[src/rtl/jump_addr_if.sv]
// Fetch/decode-side bundle of the jump address unit: decode-stage inputs, PC and
// return-stack status outputs.
interface jump_addr_if #(
    parameter int ADDR_W  = 8,
    parameter int INSTR_W = 8,
    parameter int DEPTH   = 4
);
    localparam int SD_W = $clog2(DEPTH + 1);

    logic [INSTR_W-1:0] instr;
    logic               instr_vld;
    logic [1:0]         jmp_mode;
    logic               stall;
    logic [ADDR_W-1:0]  pc;
    logic [ADDR_W-1:0]  dec_pc;
    logic [ADDR_W-1:0]  jmp_addr;
    logic               jmp_taken;
    logic               flush;
    logic [SD_W-1:0]    stk_depth;
    logic               stk_ovf;
    logic               stk_udf;

    modport master (
        output instr, instr_vld, jmp_mode, stall,
        input  pc, dec_pc, jmp_addr, jmp_taken, flush, stk_depth, stk_ovf, stk_udf
    );

    modport slave (
        input  instr, instr_vld, jmp_mode, stall,
        output pc, dec_pc, jmp_addr, jmp_taken, flush, stk_depth, stk_ovf, stk_udf
    );
endinterface

[src/rtl/jump_addr_unit.sv]
// Fetch PC owner: decodes jump-class instructions (abs/rel/call/ret), keeps the
// return-address stack and flushes the wrong-path fetch for one cycle.
module jump_addr_unit #(
    parameter int                ADDR_W   = 8,
    parameter int                INSTR_W  = 8,
    parameter int                DEPTH    = 4,
    parameter logic [ADDR_W-1:0] RESET_PC = '0
) (
    input  logic        clk,
    input  logic        rst_n,
    jump_addr_if.slave  bus
);
    localparam int IMM_W = INSTR_W - 2;
    localparam int SD_W  = $clog2(DEPTH + 1);
    localparam int IDX_W = (DEPTH > 1) ? $clog2(DEPTH) : 1;

    localparam logic [1:0] MODE_ABS  = 2'b00;
    localparam logic [1:0] MODE_REL  = 2'b01;
    localparam logic [1:0] MODE_CALL = 2'b10;
    localparam logic [1:0] MODE_RET  = 2'b11;

    logic [ADDR_W-1:0]       pc_q;
    logic [ADDR_W-1:0]       dec_pc_q;
    logic                    flush_q;
    logic [ADDR_W-1:0]       stk [DEPTH];
    logic [SD_W-1:0]         depth_q;
    logic                    ovf_q;
    logic                    udf_q;

    logic [1:0]              opcode;
    logic signed [IMM_W-1:0] imm;
    logic [ADDR_W-1:0]       simm;
    logic                    eff;
    logic                    stk_empty;
    logic                    stk_full;
    logic [IDX_W-1:0]        top_idx;
    logic [IDX_W-1:0]        push_idx;
    logic [ADDR_W-1:0]       stk_top;

    logic                    taken;
    logic [ADDR_W-1:0]       target;
    logic                    do_push;
    logic                    do_pop;
    logic                    set_ovf;
    logic                    set_udf;

    assign opcode    = bus.instr[INSTR_W-1 -: 2];
    assign imm       = bus.instr[IMM_W-1:0];
    assign simm      = ADDR_W'(imm);
    assign eff       = bus.instr_vld & ~flush_q & ~bus.stall & (opcode == 2'b11);
    assign stk_empty = (depth_q == '0);
    assign stk_full  = (depth_q == SD_W'(DEPTH));
    assign top_idx   = IDX_W'(depth_q - SD_W'(1));
    assign push_idx  = IDX_W'(depth_q);
    assign stk_top   = stk_empty ? '0 : stk[top_idx];

    always_comb begin
        taken   = 1'b0;
        target  = '0;
        do_push = 1'b0;
        do_pop  = 1'b0;
        set_ovf = 1'b0;
        set_udf = 1'b0;
        if (eff) begin
            case (bus.jmp_mode)
                MODE_ABS: begin
                    taken  = 1'b1;
                    target = simm;
                end
                MODE_REL: begin
                    taken  = 1'b1;
                    target = dec_pc_q + simm;
                end
                MODE_CALL: begin
                    // The jump always happens; only the push is lost on overflow.
                    taken   = 1'b1;
                    target  = simm;
                    do_push = ~stk_full;
                    set_ovf = stk_full;
                end
                MODE_RET: begin
                    taken   = ~stk_empty;
                    target  = stk_top;
                    do_pop  = ~stk_empty;
                    set_udf = stk_empty;
                end
                default: begin
                    taken = 1'b0;
                end
            endcase
        end
    end

    always_ff @(posedge clk or negedge rst_n) begin
        if (!rst_n) begin
            pc_q     <= RESET_PC;
            dec_pc_q <= RESET_PC;
            flush_q  <= 1'b0;
            depth_q  <= '0;
            ovf_q    <= 1'b0;
            udf_q    <= 1'b0;
            for (int i = 0; i < DEPTH; i++) begin
                stk[i] <= '0;
            end
        end else if (!bus.stall) begin
            dec_pc_q <= pc_q;
            pc_q     <= taken ? target : pc_q + ADDR_W'(1);
            flush_q  <= taken;
            if (do_push) begin
                stk[push_idx] <= dec_pc_q + ADDR_W'(1);
                depth_q       <= depth_q + SD_W'(1);
            end else if (do_pop) begin
                depth_q <= depth_q - SD_W'(1);
            end
            if (set_ovf) ovf_q <= 1'b1;
            if (set_udf) udf_q <= 1'b1;
        end
    end

    assign bus.pc        = pc_q;
    assign bus.dec_pc    = dec_pc_q;
    assign bus.jmp_addr  = taken ? target : '0;
    assign bus.jmp_taken = taken;
    assign bus.flush     = flush_q;
    assign bus.stk_depth = depth_q;
    assign bus.stk_ovf   = ovf_q;
    assign bus.stk_udf   = udf_q;
endmodule

[src/flat_wrapper.sv]
// flat-port wrapper written by rule: the top's interface ports become plain ports
module jump_addr_unit_flat 
#(
    parameter int                ADDR_W   = 8,
    parameter int                INSTR_W  = 8,
    parameter int                DEPTH    = 4,
    parameter logic [ADDR_W-1:0] RESET_PC = '0
)
  (clk, rst_n, bus_instr, bus_instr_vld, bus_jmp_mode, bus_stall, bus_pc, bus_dec_pc, bus_jmp_addr, bus_jmp_taken, bus_flush, bus_stk_depth, bus_stk_ovf, bus_stk_udf);
  jump_addr_if #(.ADDR_W(ADDR_W), .INSTR_W(INSTR_W), .DEPTH(DEPTH)) bus_i ();
  input  logic clk;
  input  logic rst_n;
  input wire logic [$bits(bus_i.instr)-1:0] bus_instr;
  input wire logic [$bits(bus_i.instr_vld)-1:0] bus_instr_vld;
  input wire logic [$bits(bus_i.jmp_mode)-1:0] bus_jmp_mode;
  input wire logic [$bits(bus_i.stall)-1:0] bus_stall;
  output wire logic [$bits(bus_i.pc)-1:0] bus_pc;
  output wire logic [$bits(bus_i.dec_pc)-1:0] bus_dec_pc;
  output wire logic [$bits(bus_i.jmp_addr)-1:0] bus_jmp_addr;
  output wire logic [$bits(bus_i.jmp_taken)-1:0] bus_jmp_taken;
  output wire logic [$bits(bus_i.flush)-1:0] bus_flush;
  output wire logic [$bits(bus_i.stk_depth)-1:0] bus_stk_depth;
  output wire logic [$bits(bus_i.stk_ovf)-1:0] bus_stk_ovf;
  output wire logic [$bits(bus_i.stk_udf)-1:0] bus_stk_udf;
  assign bus_i.instr = bus_instr;
  assign bus_i.instr_vld = bus_instr_vld;
  assign bus_i.jmp_mode = bus_jmp_mode;
  assign bus_i.stall = bus_stall;
  assign bus_pc = bus_i.pc;
  assign bus_dec_pc = bus_i.dec_pc;
  assign bus_jmp_addr = bus_i.jmp_addr;
  assign bus_jmp_taken = bus_i.jmp_taken;
  assign bus_flush = bus_i.flush;
  assign bus_stk_depth = bus_i.stk_depth;
  assign bus_stk_ovf = bus_i.stk_ovf;
  assign bus_stk_udf = bus_i.stk_udf;
  jump_addr_unit #(.ADDR_W(ADDR_W), .INSTR_W(INSTR_W), .DEPTH(DEPTH), .RESET_PC(RESET_PC)) u_core (.clk(clk), .rst_n(rst_n), .bus(bus_i));
endmodule
[config.mk]
export PLATFORM = ihp-sg13g2
export DESIGN_NAME = jump_addr_unit_flat
export DESIGN_NICKNAME = d
export VERILOG_FILES = /design/src/rtl/jump_addr_if.sv /design/src/rtl/jump_addr_unit.sv /design/src/flat_wrapper.sv
export SDC_FILE = /design/constraint.sdc
export NUM_CORES = 1
export LEC_CHECK = 0
export BUFFER_PORTS_ARGS = -buffer_cell sg13g2_buf_2
export CAP_MARGIN = 20
export CORE_MARGIN = 22
export CORE_UTILIZATION = 58
export CTS_BUF_LIST = sg13g2_buf_16
export DETAILED_ROUTE_END_ITERATION = 16
export GPL_TIMING_DRIVEN = 0
export PLACE_DENSITY_LB_ADDON = 0.1
export SYNTH_ARGS = -nofsm -noshare
export SYNTH_HDL_FRONTEND = slang
export SYNTH_SLANG_ARGS = --single-unit
[constraint.sdc]
create_clock -name clk -period 1.7 [get_ports clk]
set_input_delay 0.085 -clock clk [delete_from_list [all_inputs] [get_ports clk]]
set_output_delay 0.085 -clock clk [all_outputs]
set_load 0.01 [all_outputs]
# Yosys cells after proc, flatten, opt, wreduce, memory -nomap -nowiden
# Index checks and enable logic that the tools add are counted.
# word_totals
regBits	54
input_bits	14
output_inout_bits	31
elab_cells	65
# op_classes
n_addsub	5
n_lt_le_gt_ge	3
n_eq_ne	5
muxes	23
n_bitwise	9
reduce_logical	10
# op_table
operator	n
$mux 8	7
$bwmux 32	1
$pmux 8 s3	1
$add 8x1->8 const B	2
$bmux 8 s2	1
$demux 8 s2	1
$mux 1	9
$add 8x8->8	1
$reduce_and 2->1	4
$eq 2x2->1 const B	3
$ge 3x3->1 const B	2
$mux 3	2
$not 2->3	2
$not 1->1	4
$add 3x1->3 const B	1
$and 1x1->1	3
$eq 3x3->1 const B	1
$logic_not 3->1	1
$lt 3x1->1 const B	1
$reduce_or 3->1	1
$sub 3x1->3 const B	1
$eq 2x1->1 const B	1
$logic_not 2->1	1
$pmux 1 s2	1
3 further kinds	3

# Depth between registers and ports, before layout
# Gate-level depths: netlist (run 1).
# logic_depth
word_depth	9
ltp_mapped	9
mapped_depth_nobuf	7

# Worst setup path before layout (run 1)
# OpenSTA, ideal clock, no wires.
# synth_timing
path_kind	register to register
from	reg u_core.dec_pc_q[1] (netlist: u_core.bus.dec_pc[1])
to	reg u_core.pc_q[5] (netlist: u_core.bus.pc[5])
setup_ps	126
arrival_time_ps	1173
required_time_ps	1574
setup_slack_ps	402
stages_incl_launch_ff	9
n_path_buf	1
synth_period_minus_slack_ps	1298
cell_sequence	dfrbpq_1 -> a22oi_1 -> o21ai_1 -> buf_4 -> a221oi_1 -> nor3_2 -> xnor2_1 -> a21o_1 -> nand3b_1
# synth_via
elab_chain_cells	4
# synth_lines
element	line	source
from (decl)	jump_addr_unit.sv:23	logic [ADDR_W-1:0] dec_pc_q;
from (signal assigned)	jump_addr_unit.sv:106	dec_pc_q <= pc_q;
$add 8x8->8	jump_addr_unit.sv:72	target = dec_pc_q + simm;
$pmux 8 s3	jump_addr_unit.sv:65	case (bus.jmp_mode)
$mux 8	jump_addr_unit.sv:64	if (eff) begin
$mux 8	jump_addr_unit.sv:107	pc_q <= taken ? target : pc_q + ADDR_W'(1);
to (signal assigned)	jump_addr_unit.sv:107	
to (decl)	jump_addr_unit.sv:22	logic [ADDR_W-1:0] pc_q;
# No other way between the ends.
# A chain may end at the register's enable or synchronous reset.

# Final worst setup path (run 1)
# layout_timing
from	reg u_core.depth_q[0] (netlist: u_core.bus.stk_depth[0])
to	out bus_jmp_addr[5]
# layout_via
elab_chain_cells	9
elab_cells_between_ends	13
cone_classes	1 x add/sub; 9 x mux; 2 x bitwise; 1 x reduce/logical
# layout_lines
element	line	source
from (decl)	jump_addr_unit.sv:26	logic [SD_W-1:0] depth_q;
from (signal assigned)	jump_addr_unit.sv:111	depth_q <= depth_q + SD_W'(1);
from (signal assigned)	jump_addr_unit.sv:113	depth_q <= depth_q - SD_W'(1);
$sub 3x1->3	jump_addr_unit.sv:53	assign top_idx = IDX_W'(depth_q - SD_W'(1));
$not 2->3 (implied by the code)	jump_addr_unit.sv:55	assign stk_top = stk_empty ? '0 : stk[top_idx];
$bmux 8 s2	jump_addr_unit.sv:55	
$mux 8 (implied by the code) (2 in a row)	jump_addr_unit.sv:55	
$mux 8	jump_addr_unit.sv:55	
$pmux 8 s3	jump_addr_unit.sv:65	
$mux 8	jump_addr_unit.sv:64	
$mux 8 (*)	jump_addr_unit.sv:122	assign bus.jmp_addr = taken ? target : '0;
to (decl)	flat_wrapper.sv:19	output wire logic [$bits(bus_i.jmp_addr)-1:0] bus_jmp_addr;
# Mark *: on every way between the ends. The rest lies on a longest branch, timed or not. The select of a mux whose other input is x is not followed.

==> results of run 1 <==
==> registers in the layout (all words and copies together), names as in the netlist <==
name                  flops
u_core.stk               32
u_core.bus.stk_depth      3
u_core.bus.pc             8
u_core.bus.flush          1
u_core.bus.stk_udf        1
u_core.bus.dec_pc         8
u_core.bus.stk_ovf        1
==> what timing repair did <==
action / 4_1_cts / 5_1_grt
pin swaps: 0 / 3
setup buffers: 0 / 1
gates resized for setup: 3 / 6
setup endpoints to repair: 12 / 10
==> how the worst max path moves through the flow <==
stage | endpoint | cells after the start | slack, ns
final | bus_jmp_addr[5] | 8 | 0.1
after global routing | bus_jmp_addr[6] | 10 | 0.02
after CTS | bus_jmp_addr[7] | 10 | 0.04
after detailed placement | u_core.bus.pc[4]$_DFFE_PN0N_ | 10 | 0.01
after global placement | bus_jmp_addr[6] | 8 | 0.26
after floorplan | u_core.bus.pc[5]$_DFFE_PN0N_ | 8 | 0.40
==> logic make-up (layout without fill, tap and decap cells) <==
family,Yosys count,after routing
AOI/OAI and AO/OA,65,65
and+or+nand+nor,120,120
muxes,41,41
xor gates and xnor gates,15,15
buffers and inverters,30,110
DFF,54,54
==> per-layer routing <==
layer / routed length (um) / vias up / part of all wire
Metal5: 0 / - / 0
Metal4: 272 / 0 / 0.023
Metal3: 5460 / 54 / 0.46
Metal2: 6260 / 1252 / 0.52
Metal1: - / 1367 / -
==> cell usage after synthesis <==
| library cell | n | area (sq um) |
|---|---|---|
| dfrbpq_1 | 54 | 2650 |
| mux2_1 | 31 | 562 |
| o21ai_1 | 28 | 254 |
| nor2_1 | 27 | 196 |
| nand2_1 | 24 | 174 |
| a21oi_1 | 13 | 118 |
| inv_1 | 12 | 65.3 |
| nand3_1 | 12 | 109 |
| xnor2_1 | 12 | 174 |
| a21o_1 | 10 | 127 |
| nor3_1 | 10 | 90.7 |
| a22oi_1 | 9 | 97.6 |
| nand2b_1 | 9 | 81.6 |
| buf_4 | 8 | 116 |
| mux4_1 | 8 | 305 |
| and2_1 | 6 | 54.4 |
| a221oi_1 | 5 | 72.6 |
| buf_2 | 5 | 45.4 |
| nand3b_1 | 5 | 63.5 |
| nor2b_1 | 5 | 45.4 |
| or2_1 | 5 | 45.4 |
| buf_1 | 4 | 29.0 |
| nand4_1 | 4 | 43.5 |
| xor2_1 | 3 | 43.5 |
| and3_1 | 2 | 25.4 |
| and4_1 | 2 | 29.0 |
| mux2_2 | 2 | 39.9 |
| nand2_2 | 2 | 21.8 |
| nor2b_2 | 2 | 25.4 |
| nor4_1 | 2 | 21.8 |
| buf_8 | 1 | 23.6 |
| nor2_2 | 1 | 10.9 |
| nor3_2 | 1 | 16.3 |
| or3_1 | 1 | 12.7 |
==> power groups by stage <==
stage	Combinational, W	Clock [W]	Sequential [W]
after detailed placement	0.000981	0	0.00217
after global routing	0.00108	0.00119	0.00218
after floorplan	0.000654	0	0.00216
final	0.000997	0.00114	0.00217
after global placement	0.000928	0	0.00217
after CTS	0.000990	0.00115	0.00216
==> final cells by class <==
type,count,share of cell area
plain buffers,18,0.0314
inverters,12,0.00986
clock buffers,9,0.0600
multi-input cells,241,0.422
clock inverters,2,0.00160
repair buffers,69,0.0864
flip-flops and latches,54,0.389
==> worst reg2reg max path, stage by stage (launching register included) <==
cell and delay, ns:
dfrbpq_1 0.20, buf_2 0.10, buf_1 0.17, nand3_1 0.20, nor2_1 0.23, nand4_1 0.18
xnor2_1 0.21, mux2_1 0.15
==> metrics by stage <==
step	instances	hold slack, ns	util	instance area [sq um]
after floorplan	325	0.182	-	5790
after global placement	368	0.273	0.632	6180
after detailed placement	393	0.275	0.651	6360
after CTS	404	0.209	0.695	6780
after global routing	405	0.223	0.697	6810
final	405	0.218	0.697	6810
==> metrics.md, run 1 <==
| Metric | Value |
|---|---|
| Sequential power share | `0.504` |
| Initial antenna violation count | `0` |
| Combinational power share | `0.232` |
| Total area of sequential cells | `2650 sq um` |
| All-layer global routing usage | `0.0817` |
| Slowest stage delay, CP | `0.27 ns` |
| Reg2reg path depth | `7` |
| CTS root buffer | `buf_16` |
| Fmax | `between 0.6 and 0.7 GHz` |
| Setup CP Type | `reg -> out` |
| Crit-path leading delay family | `simple AND/OR/NAND/NOR gates` |
| Slew @ Worst Pin | `0.307 ns` |
| Die width | `144 um` |
| Endpoints failing hold | `0` |
| Vias in the first global route | `around 2800` |
| Fill count | `457` |
| Clock Latency Late Sink | `0.16 ns` |
| CTS tree | `done` |
| Status | `complete, no violations` |
| Iter 0 DRT Violations | `between 100 and 150` |
| Metal3 usage | `0.134` |
| IO Port Bufs | `43` |
| Post-Syn Nets | `339` |
| Final net count | `419` |
| DP Worst Slack | `0.0141 ns` |
| Share of cells above drive strength 1 | `0.205` |
| Reg-to-reg startpoint | `u_core.bus.dec_pc[0]$_DFFE_PN0N_` |
| RSZ-0062 raised after global routing | `no` |
| Post-synthesis register bit count | `54` |
| Post-Syn Area per Cell | `17.8 sq um` |
| Placement Rows | `26` |
| Worst path slowest cell | `nor2_1` |
| Rel. slew slack | `0.878` |
| Simple-gate share of the synthesized area | `0.184` |
| Max clock buf depth | `2` |
| Tapcells | `0` |
| Largest net degree at the start of global routing | `9` |
| Cell Chain, Critical Path | `buf_4 -> buf_2 -> nor3_1 -> nor2_1 -> a21oi_1 -> nor2_1 -> a21o_1 -> buf_2` |
| First-pass GRT wire length | `approximately 18 mm` |
| CTS buffer count | `9` |
| Main combinational cell family by area after synthesis | `simple AND/OR/NAND/NOR gates` |
| Switching power | `0.00101 W` |
| Grt Metal2 use | `0.201` |
| GR Overflow Total | `0` |
| Worst IR drop on VDD | `5780 uV` |
| Clock Pin Slew Worst Setup and Hold Paths | `approximately 0.020 ns` |
| Count of cell types in the netlist | `34` |
| Multi-input logic area | `roughly 2900 sq um` |
| Reg2Reg Capture Point | `u_core.stk[7]$_DFFE_PN0P_` |
| Tcrit/Tclk final | `0.942` |
| Power Internal | `0.00329 W` |
| Metal4 GRT Util | `0.000232` |
| Die area | `~21000 sq um` |
| Total negative slack | `0 ns` |
| Max-Cap Viols | `0` |
| DRT Pass-1 Iters | `4` |
| Max-fanout violation count | `0` |
| Min setup slack post-route | `0.0991 ns` |
| Tmin final | `1.60 ns` |
| Static Leak | `around 230 nW` |
| Vias/cell | `6.60` |
| Drt total wl | `12.0 mm` |
| Commonest non-fill, non-tap cells in the layout | `buf_2 (53), dfrbpq_1 (53), mux2_1 (31), o21ai_1 (28), nor2_1 (26)` |
| Chip height | `144 um` |
| Worst min-delay path category | `in -> reg` |
| Synthesized area | `just under 6000 sq um` |
| XOR/XNOR Fraction of Synth Area | `0.0376` |
| Clk pwr share | `0.265` |
| I/O pin count | `45` |
| Setup violators final | `0` |
| Top Usage Layer GRT | `Metal2` |
| Initial Util | `0.593` |
| Layout Skew | `roughly 0.004 ns` |
| Worst EP arrival | `1.52 ns` |
| Critical Path RT | `approximately 1.6 ns` |
| Hold depth | `3` |
| Clk sink count | `54` |
| Hold buffer count at cts | `0` |
| Sequential element share of the synthesized area | `0.457` |
| Hold_sp | `bus_stall` |
| Via count | `2673` |
| Worst Hold End | `u_core.bus.dec_pc[7]$_DFFE_PN0N_` |
| WL/cell | `29.6 um` |
| Total design power | `approximately 0.0043 W` |
| Area Overhead vs Synth | `17.7%` |
| Synth Instances | `~330` |
| Hpwl dp | `9.21 mm` |
| Crit. End Element | `output port` |
| Synth Warn # | `1` |
| Sw Share | `0.234` |
| Post-synthesis compound-gate area fraction | `0.116` |
| Crit path buffers/inverters | `3` |
| Worst-path fanout max | `8` |
| Pwr per Cell Area | `632 nW/um^2` |
| Drc violations | `0` |
| Antenna Nets Post-Route | `0` |
| Crit path from | `u_core.bus.stk_depth[0]$_DFFE_PN0P_` |
| N_diodes | `0` |
| Max-slew violations | `0` |
| Worst setup SP type | `register` |
| CTS H-tree lvls | `3` |
| Mux share of post-synthesis cell area | `0.157` |
| GPL Wtd Cong | `0.495` |
| Flop-to-flop setup slack | `0.15 ns` |
| Core area | `9770 sq um` |
Note: power is estimated with default switching activity, not from simulation.
==> run 2, diff against run 1 <==
- BUFFER_PORTS_ARGS: -buffer_cell sg13g2_buf_2 -> not set
- CORE_UTILIZATION: 58 -> 63
- DONT_BUFFER_PORTS: not set -> 1
- GPL_TIMING_DRIVEN: 0 -> not set
- REMOVE_ABC_BUFFERS: not set -> 1
==> metrics.md, run 2 (synthesis gave the netlist of run 1 again) <==
| Metric | Value |
|---|---|
| Status | `complete, no violations` |
| CTS buffer count | `9` |
| Area Overhead vs Synth | `7.15%` |
| Post-CTS Setup Bufs | `0` |
| Worst EP arrival | `1.40 ns` |
| Metal3 usage | `0.122` |
| GPL Wtd Cong | `0.511` |
| Post_cts resized | `0` |
| Crit path buffers/inverters | `2` |
| Pwr per Cell Area | `662 nW/um^2` |
| Worst IR drop on VDD | `5630 uV` |
| Routed wl Metal4 | `332 um` |
| Crit. End Element | `output port` |
| WL/cell | `30.7 um` |
| Placement Rows | `25` |
| Final net count | `359` |
| Metal4 GRT Util | `0` |
| IO Port Bufs | `0` |
| WL Metal2 | `approximately 5.4 mm` |
| Worst path slowest cell | `mux2_2` |
| Fin util | `0.687` |
| Iter 0 DRT Violations | `162` |
| Drc violations | `0` |
| Max clock buf depth | `2` |
| Die width | `140 um` |
| Die area | `19600 sq um` |
| Max-fanout violation count | `0` |
| Vias/cell | `6.99` |
| Hold_sp | `bus_stall` |
| Commonest non-fill, non-tap cell in the layout | `dfrbpq_1` |
| Clk sink count | `54` |
| Fmax | `0.673 GHz` |
| Slew @ Worst Pin | `0.296 ns` |
| Clock Latency Late Sink | `0.16 ns` |
| Worst setup SP type | `register` |
| Core area | `9030 sq um` |
| Crit-path leading delay family | `compound AO/OA/AOI/OAI gates` |
| Worst-path fanout max | `7` |
| Max-Cap Viols | `0` |
| Clock Pin Slew Worst Setup and Hold Paths | `0.02 ns` |
| CTS H-tree lvls | `3` |
| Rel. slew slack | `0.882` |
| Commonest non-fill, non-tap cells in the layout | `dfrbpq_1 (54), mux2_1 (31), o21ai_1 (28), nor2_1 (27), nand2_1 (24)` |
| N_diodes | `0` |
| I/O pin count | `45` |
| Worst min-delay path category | `in -> reg` |
| Max reg flops | `32` |
| Vias in the first global route | `2431` |
| Hold slack | `0.00653 ns` |
| Chip height | `roughly 140 um` |
| Drt total wl | `10.6 mm` |
| Reg-to-reg startpoint | `u_core.bus.dec_pc[0]$_DFFE_PN0N_` |
| Total negative slack | `0 ns` |
| Grt Metal2 use | `0.189` |
| Static Leak | `about 220 nW` |
| Biggest register | `u_core.stk` |
| Share of cells above drive strength 1 | `0.0609` |
| Slowest stage delay, CP | `0.23 ns` |
| CTS tree | `done` |
| Setup CP Type | `reg -> out` |
| Hpwl dp | `7.90 mm` |
| Top Usage Layer GRT | `Metal2` |
| Initial antenna violation count | `0` |
| Crit path from | `u_core.bus.dec_pc[0]$_DFFE_PN0N_` |
| Hold buffer count at cts | `0` |
| Antenna Nets Post-Route | `0` |
| Initial Util | `0.641` |
| Max-slew violations | `0` |
| DR WL Metal3 | `4.88 mm` |
| RSZ-0062 raised after global routing | `no` |
| Largest net degree at the start of global routing | `55` |
| Tapcells | `0` |
| Tcrit/Tclk final | `0.873` |
| DRT Pass-1 Iters | `4` |
| Cell Chain, Critical Path | `a22oi_1 -> o21ai_1 -> buf_2 -> buf_1 -> a21o_1 -> a221oi_1 -> mux2_2 -> and2_1` |
| Total design power | `around 0.0041 W` |
| Setup violators final | `0` |
| Layout Skew | `0.00138 ns` |
| Endpoints failing hold | `0` |
| GR Overflow Total | `0` |
| Critical Path RT | `1.62 ns` |
| Via count | `2412` |
| All-layer global routing usage | `0.0757` |
| Tmin final | `roughly 1.5 ns` |
| First-pass GRT wire length | `16.4 mm` |
| CTS root buffer | `buf_16` |
## run 2: changes by cell type in the layout (fill, tap and decap cells not counted), sizes merged
cell / previous run / this run
buf: 96 / 36
## run 2: area by class of cell
type	instances	area [sq um]
Inverter	12	65.3
Sequential cell	54	2650
Clock inverter	2	10.9
Multi-Input combinational cell	241	2860
Fill cell	424	2830
Timing Repair Buffer	27	209
Clock buffer	9	408
## run 2: routing by layer
layer   vias up  share of wire
Metal1     1247              -
Metal2     1109           0.51
Metal3       56           0.46
Metal4        0          0.031
Metal5        -              0
## run 2: final timing paths
| kind | cells after the start | to | slack (ns) |
|---|---|---|---|
| max in group asynchronous | 0 | u_core.stk[13]$_DFFE_PN0P_ | 1.64 |
| worst min-delay path | 1 | u_core.bus.dec_pc[5]$_DFFE_PN0N_ | 0.007 |
| worst max-delay path | 8 | bus_jmp_addr[4] | 0.22 |
| worst max register to register | 9 | u_core.bus.pc[4]$_DFFE_PN0N_ | 0.29 |
| min in group asynchronous | 0 | u_core.bus.pc[1]$_DFFE_PN0N_ | 0.02 |
| worst min register to register | 2 | u_core.stk[24]$_DFFE_PN0P_ | 0.29 |
## run 2: metrics by stage
stage,setup WS [ns],cells,cell area [sq um]
2_1_floorplan,0.262,307,5570
3_3_place_gp,0.312,331,5760
3_5_place_dp,0.273,331,5760
4_1_cts,0.0949,342,6180
5_1_grt,0.0967,345,6200
6_report,0.215,345,6200
## run 2: power breakdown
| group | internal [W] | switching (W) |
|---|---|---|
| sequential | 0.00202 | 0.000173 |
| combinational | 0.000386 | 0.000393 |
| clock | 0.000773 | 0.000359 |
| total | 0.00318 | 0.000926 |
==> run 3, diff against run 2 <==
- CORE_UTILIZATION: 63 -> 55
==> metrics.md, run 3 (synthesis gave the netlist of run 1 again) <==
| Metric | Value |
|---|---|
| WL/cell | `32.0 um` |
| Commonest non-fill, non-tap cell in the layout | `dfrbpq_1` |
| Max clock buf depth | `2` |
| Worst path slowest cell | `dfrbpq_1` |
| Die width | `147 um` |
| Worst setup SP type | `register` |
| Antenna Nets Post-Route | `0` |
| Via count | `2447` |
| Max-Cap Viols | `0` |
| Drc violations | `0` |
| Fmax | `about 0.66 GHz` |
| Clock Latency Late Sink | `0.16 ns` |
| Biggest register | `u_core.stk` |
| Crit-path leading delay family | `compound AO/OA/AOI/OAI gates` |
| CTS H-tree lvls | `3` |
| CTS tree | `done` |
| Pwr per Cell Area | `665 nW/um^2` |
| Vias/cell | `7.03` |
| Status | `complete, no violations` |
| Clock Pin Slew Worst Setup and Hold Paths | `0.02 ns` |
| Initial antenna violation count | `0` |
| Max reg flops | `32` |
| Initial Util | `0.576` |
| First-pass GRT wire length | `16.9 mm` |
| Setup violators final | `0` |
| Hpwl dp | `roughly 8.1 mm` |
| N_diodes | `0` |
| Tapcells | `0` |
| Tmin final | `1.50 ns` |
| RSZ-0062 raised after global routing | `no` |
| Fill count | `between 500 and 600` |
| Cell Chain, Critical Path | `a22oi_1 -> o21ai_1 -> buf_2 -> buf_1 -> a21o_1 -> a221oi_1 -> mux2_2 -> and2_1` |
| Share of cells above drive strength 1 | `0.0546` |
| Drt total wl | `11.1 mm` |
| All-layer global routing usage | `0.0711` |
| I/O pin count | `45` |
| Worst path depth | `8` |
| Slowest stage delay, CP | `0.22 ns` |
| Max-slew violations | `0` |
| Worst-path fanout max | `7` |
| Iter 0 DRT Violations | `~170` |
| Vias in the first global route | `2460` |
| Rel. slew slack | `0.892` |
| Critical Path RT | `1.62 ns` |
| Area Overhead vs Synth | `7.53%` |
| Slew @ Worst Pin | `approximately 0.27 ns` |
| Chip height | `~150 um` |
| CTS root buffer | `buf_16` |
| CTS buffer count | `9` |
| Multi-input logic area | `between 2000 and 3000 sq um` |
| Worst EP arrival | `1.42 ns` |
| Worst IR drop on VDD | `9790 uV` |
| Hold depth | `1` |
| Largest net degree at the start of global routing | `55` |
| Max-fanout violation count | `0` |
| Endpoints failing hold | `0` |
| DRT Pass-1 Iters | `4` |
| Crit path buffers/inverters | `2` |
| GR Overflow Total | `0` |
| Post_cts resized | `0` |
| Die area | `21500 sq um` |
| Total area of sequential cells | `approximately 2600 sq um` |
| Commonest non-fill, non-tap cells in the layout | `dfrbpq_1 (54), mux2_1 (31), o21ai_1 (28), nor2_1 (27), buf_1 (27)` |
| Reg2reg path depth | `6` |
| Layout Skew | `0.00331 ns` |
| Post-layout instance area | `between 6000 and 7000 sq um` |
| Worst min-delay path category | `in -> reg` |
| Tcrit/Tclk final | `0.885` |
| Total negative slack | `0 ns` |
| Dpl cell area | `5760 sq um` |
| Final net count | `between 300 and 400` |
| GPL Wtd Cong | `0.531` |
| Placement Rows | `26` |
| Crit. End Element | `output port` |
| Clk sink count | `54` |
| Setup CP Type | `reg -> out` |
| Core area | `around 10000 sq um` |
| IO Port Bufs | `0` |
| Static Leak | `roughly 280 nW` |
[run 3: cell type report]
class,instances,area share
Timing Repair Buffer,30,0.0370
Clock inverter,2,0.00175
Inverter,12,0.0105
Clock buffer,9,0.0656
Sequential cell,54,0.425
Multi-Input combinational cell,241,0.460
[run 3: metrics by stage]
step	hold WS [ns]	total power [W]	instances	setup slack [ns]	utilization
after floorplan	0.165	0.00276	307	0.262	-
after global placement	0.180	0.00296	332	0.279	0.573
after detailed placement	0.180	0.00297	332	0.206	0.573
after CTS	0.00561	0.00414	344	0.0292	0.616
after global routing	0.0125	0.00428	348	0.0762	0.619
final	0.00726	0.00414	348	0.196	0.619
[run 3: final timing paths]
kind / endpoint / slack (ns) / startpoint
worst max-delay path: bus_jmp_addr[4] / 0.20 / u_core.bus.dec_pc[1]$_DFFE_PN0N_
worst min register to register: u_core.stk[0]$_DFFE_PN0P_ / 0.28 / u_core.stk[0]$_DFFE_PN0P_
min in group asynchronous: u_core.bus.pc[3]$_DFFE_PN0N_ / 0.02 / rst_n
max in group asynchronous: u_core.bus.dec_pc[5]$_DFFE_PN0N_ / 1.63 / rst_n
worst min-delay path: u_core.bus.dec_pc[5]$_DFFE_PN0N_ / 0.007 / bus_stall
worst max register to register: u_core.stk[6]$_DFFE_PN0P_ / 0.26 / u_core.bus.dec_pc[2]$_DFFE_PN0N_
[run 3: worst reg2reg max path, delay by kind of cell, from the launching register on]
kind	cells	stage delay [ns]
and+or+nand+nor	3	0.52
muxes	1	0.17
buffers and inverters	1	0.19
xor gates and xnor gates	1	0.20
DFF	1	0.25
[run 3: timing repair]
item | CTS | global route
hold buffers | 1 | 0
hold endpoints to repair | 1 | 0
setup endpoints to repair | 0 | 3
setup buffers | 0 | 4
[run 3: power by group]
part / total, W / switching (W) / internal, W
sequential: 0.00219 / 0.000166 / 0.00202
combinational: 0.000797 / 0.000406 / 0.000390
clock: 0.00115 / 0.000378 / 0.000773
total: 0.00414 / 0.000950 / 0.00319
[run 3: routing by layer]
layer,global-route usage,vias to the layer above,wire length [um]
Metal3,0.117,68,5050
Metal5,0,-,16
Metal2,0.174,1122,5700
Metal4,0.000431,2,354
Metal1,-,1255,-
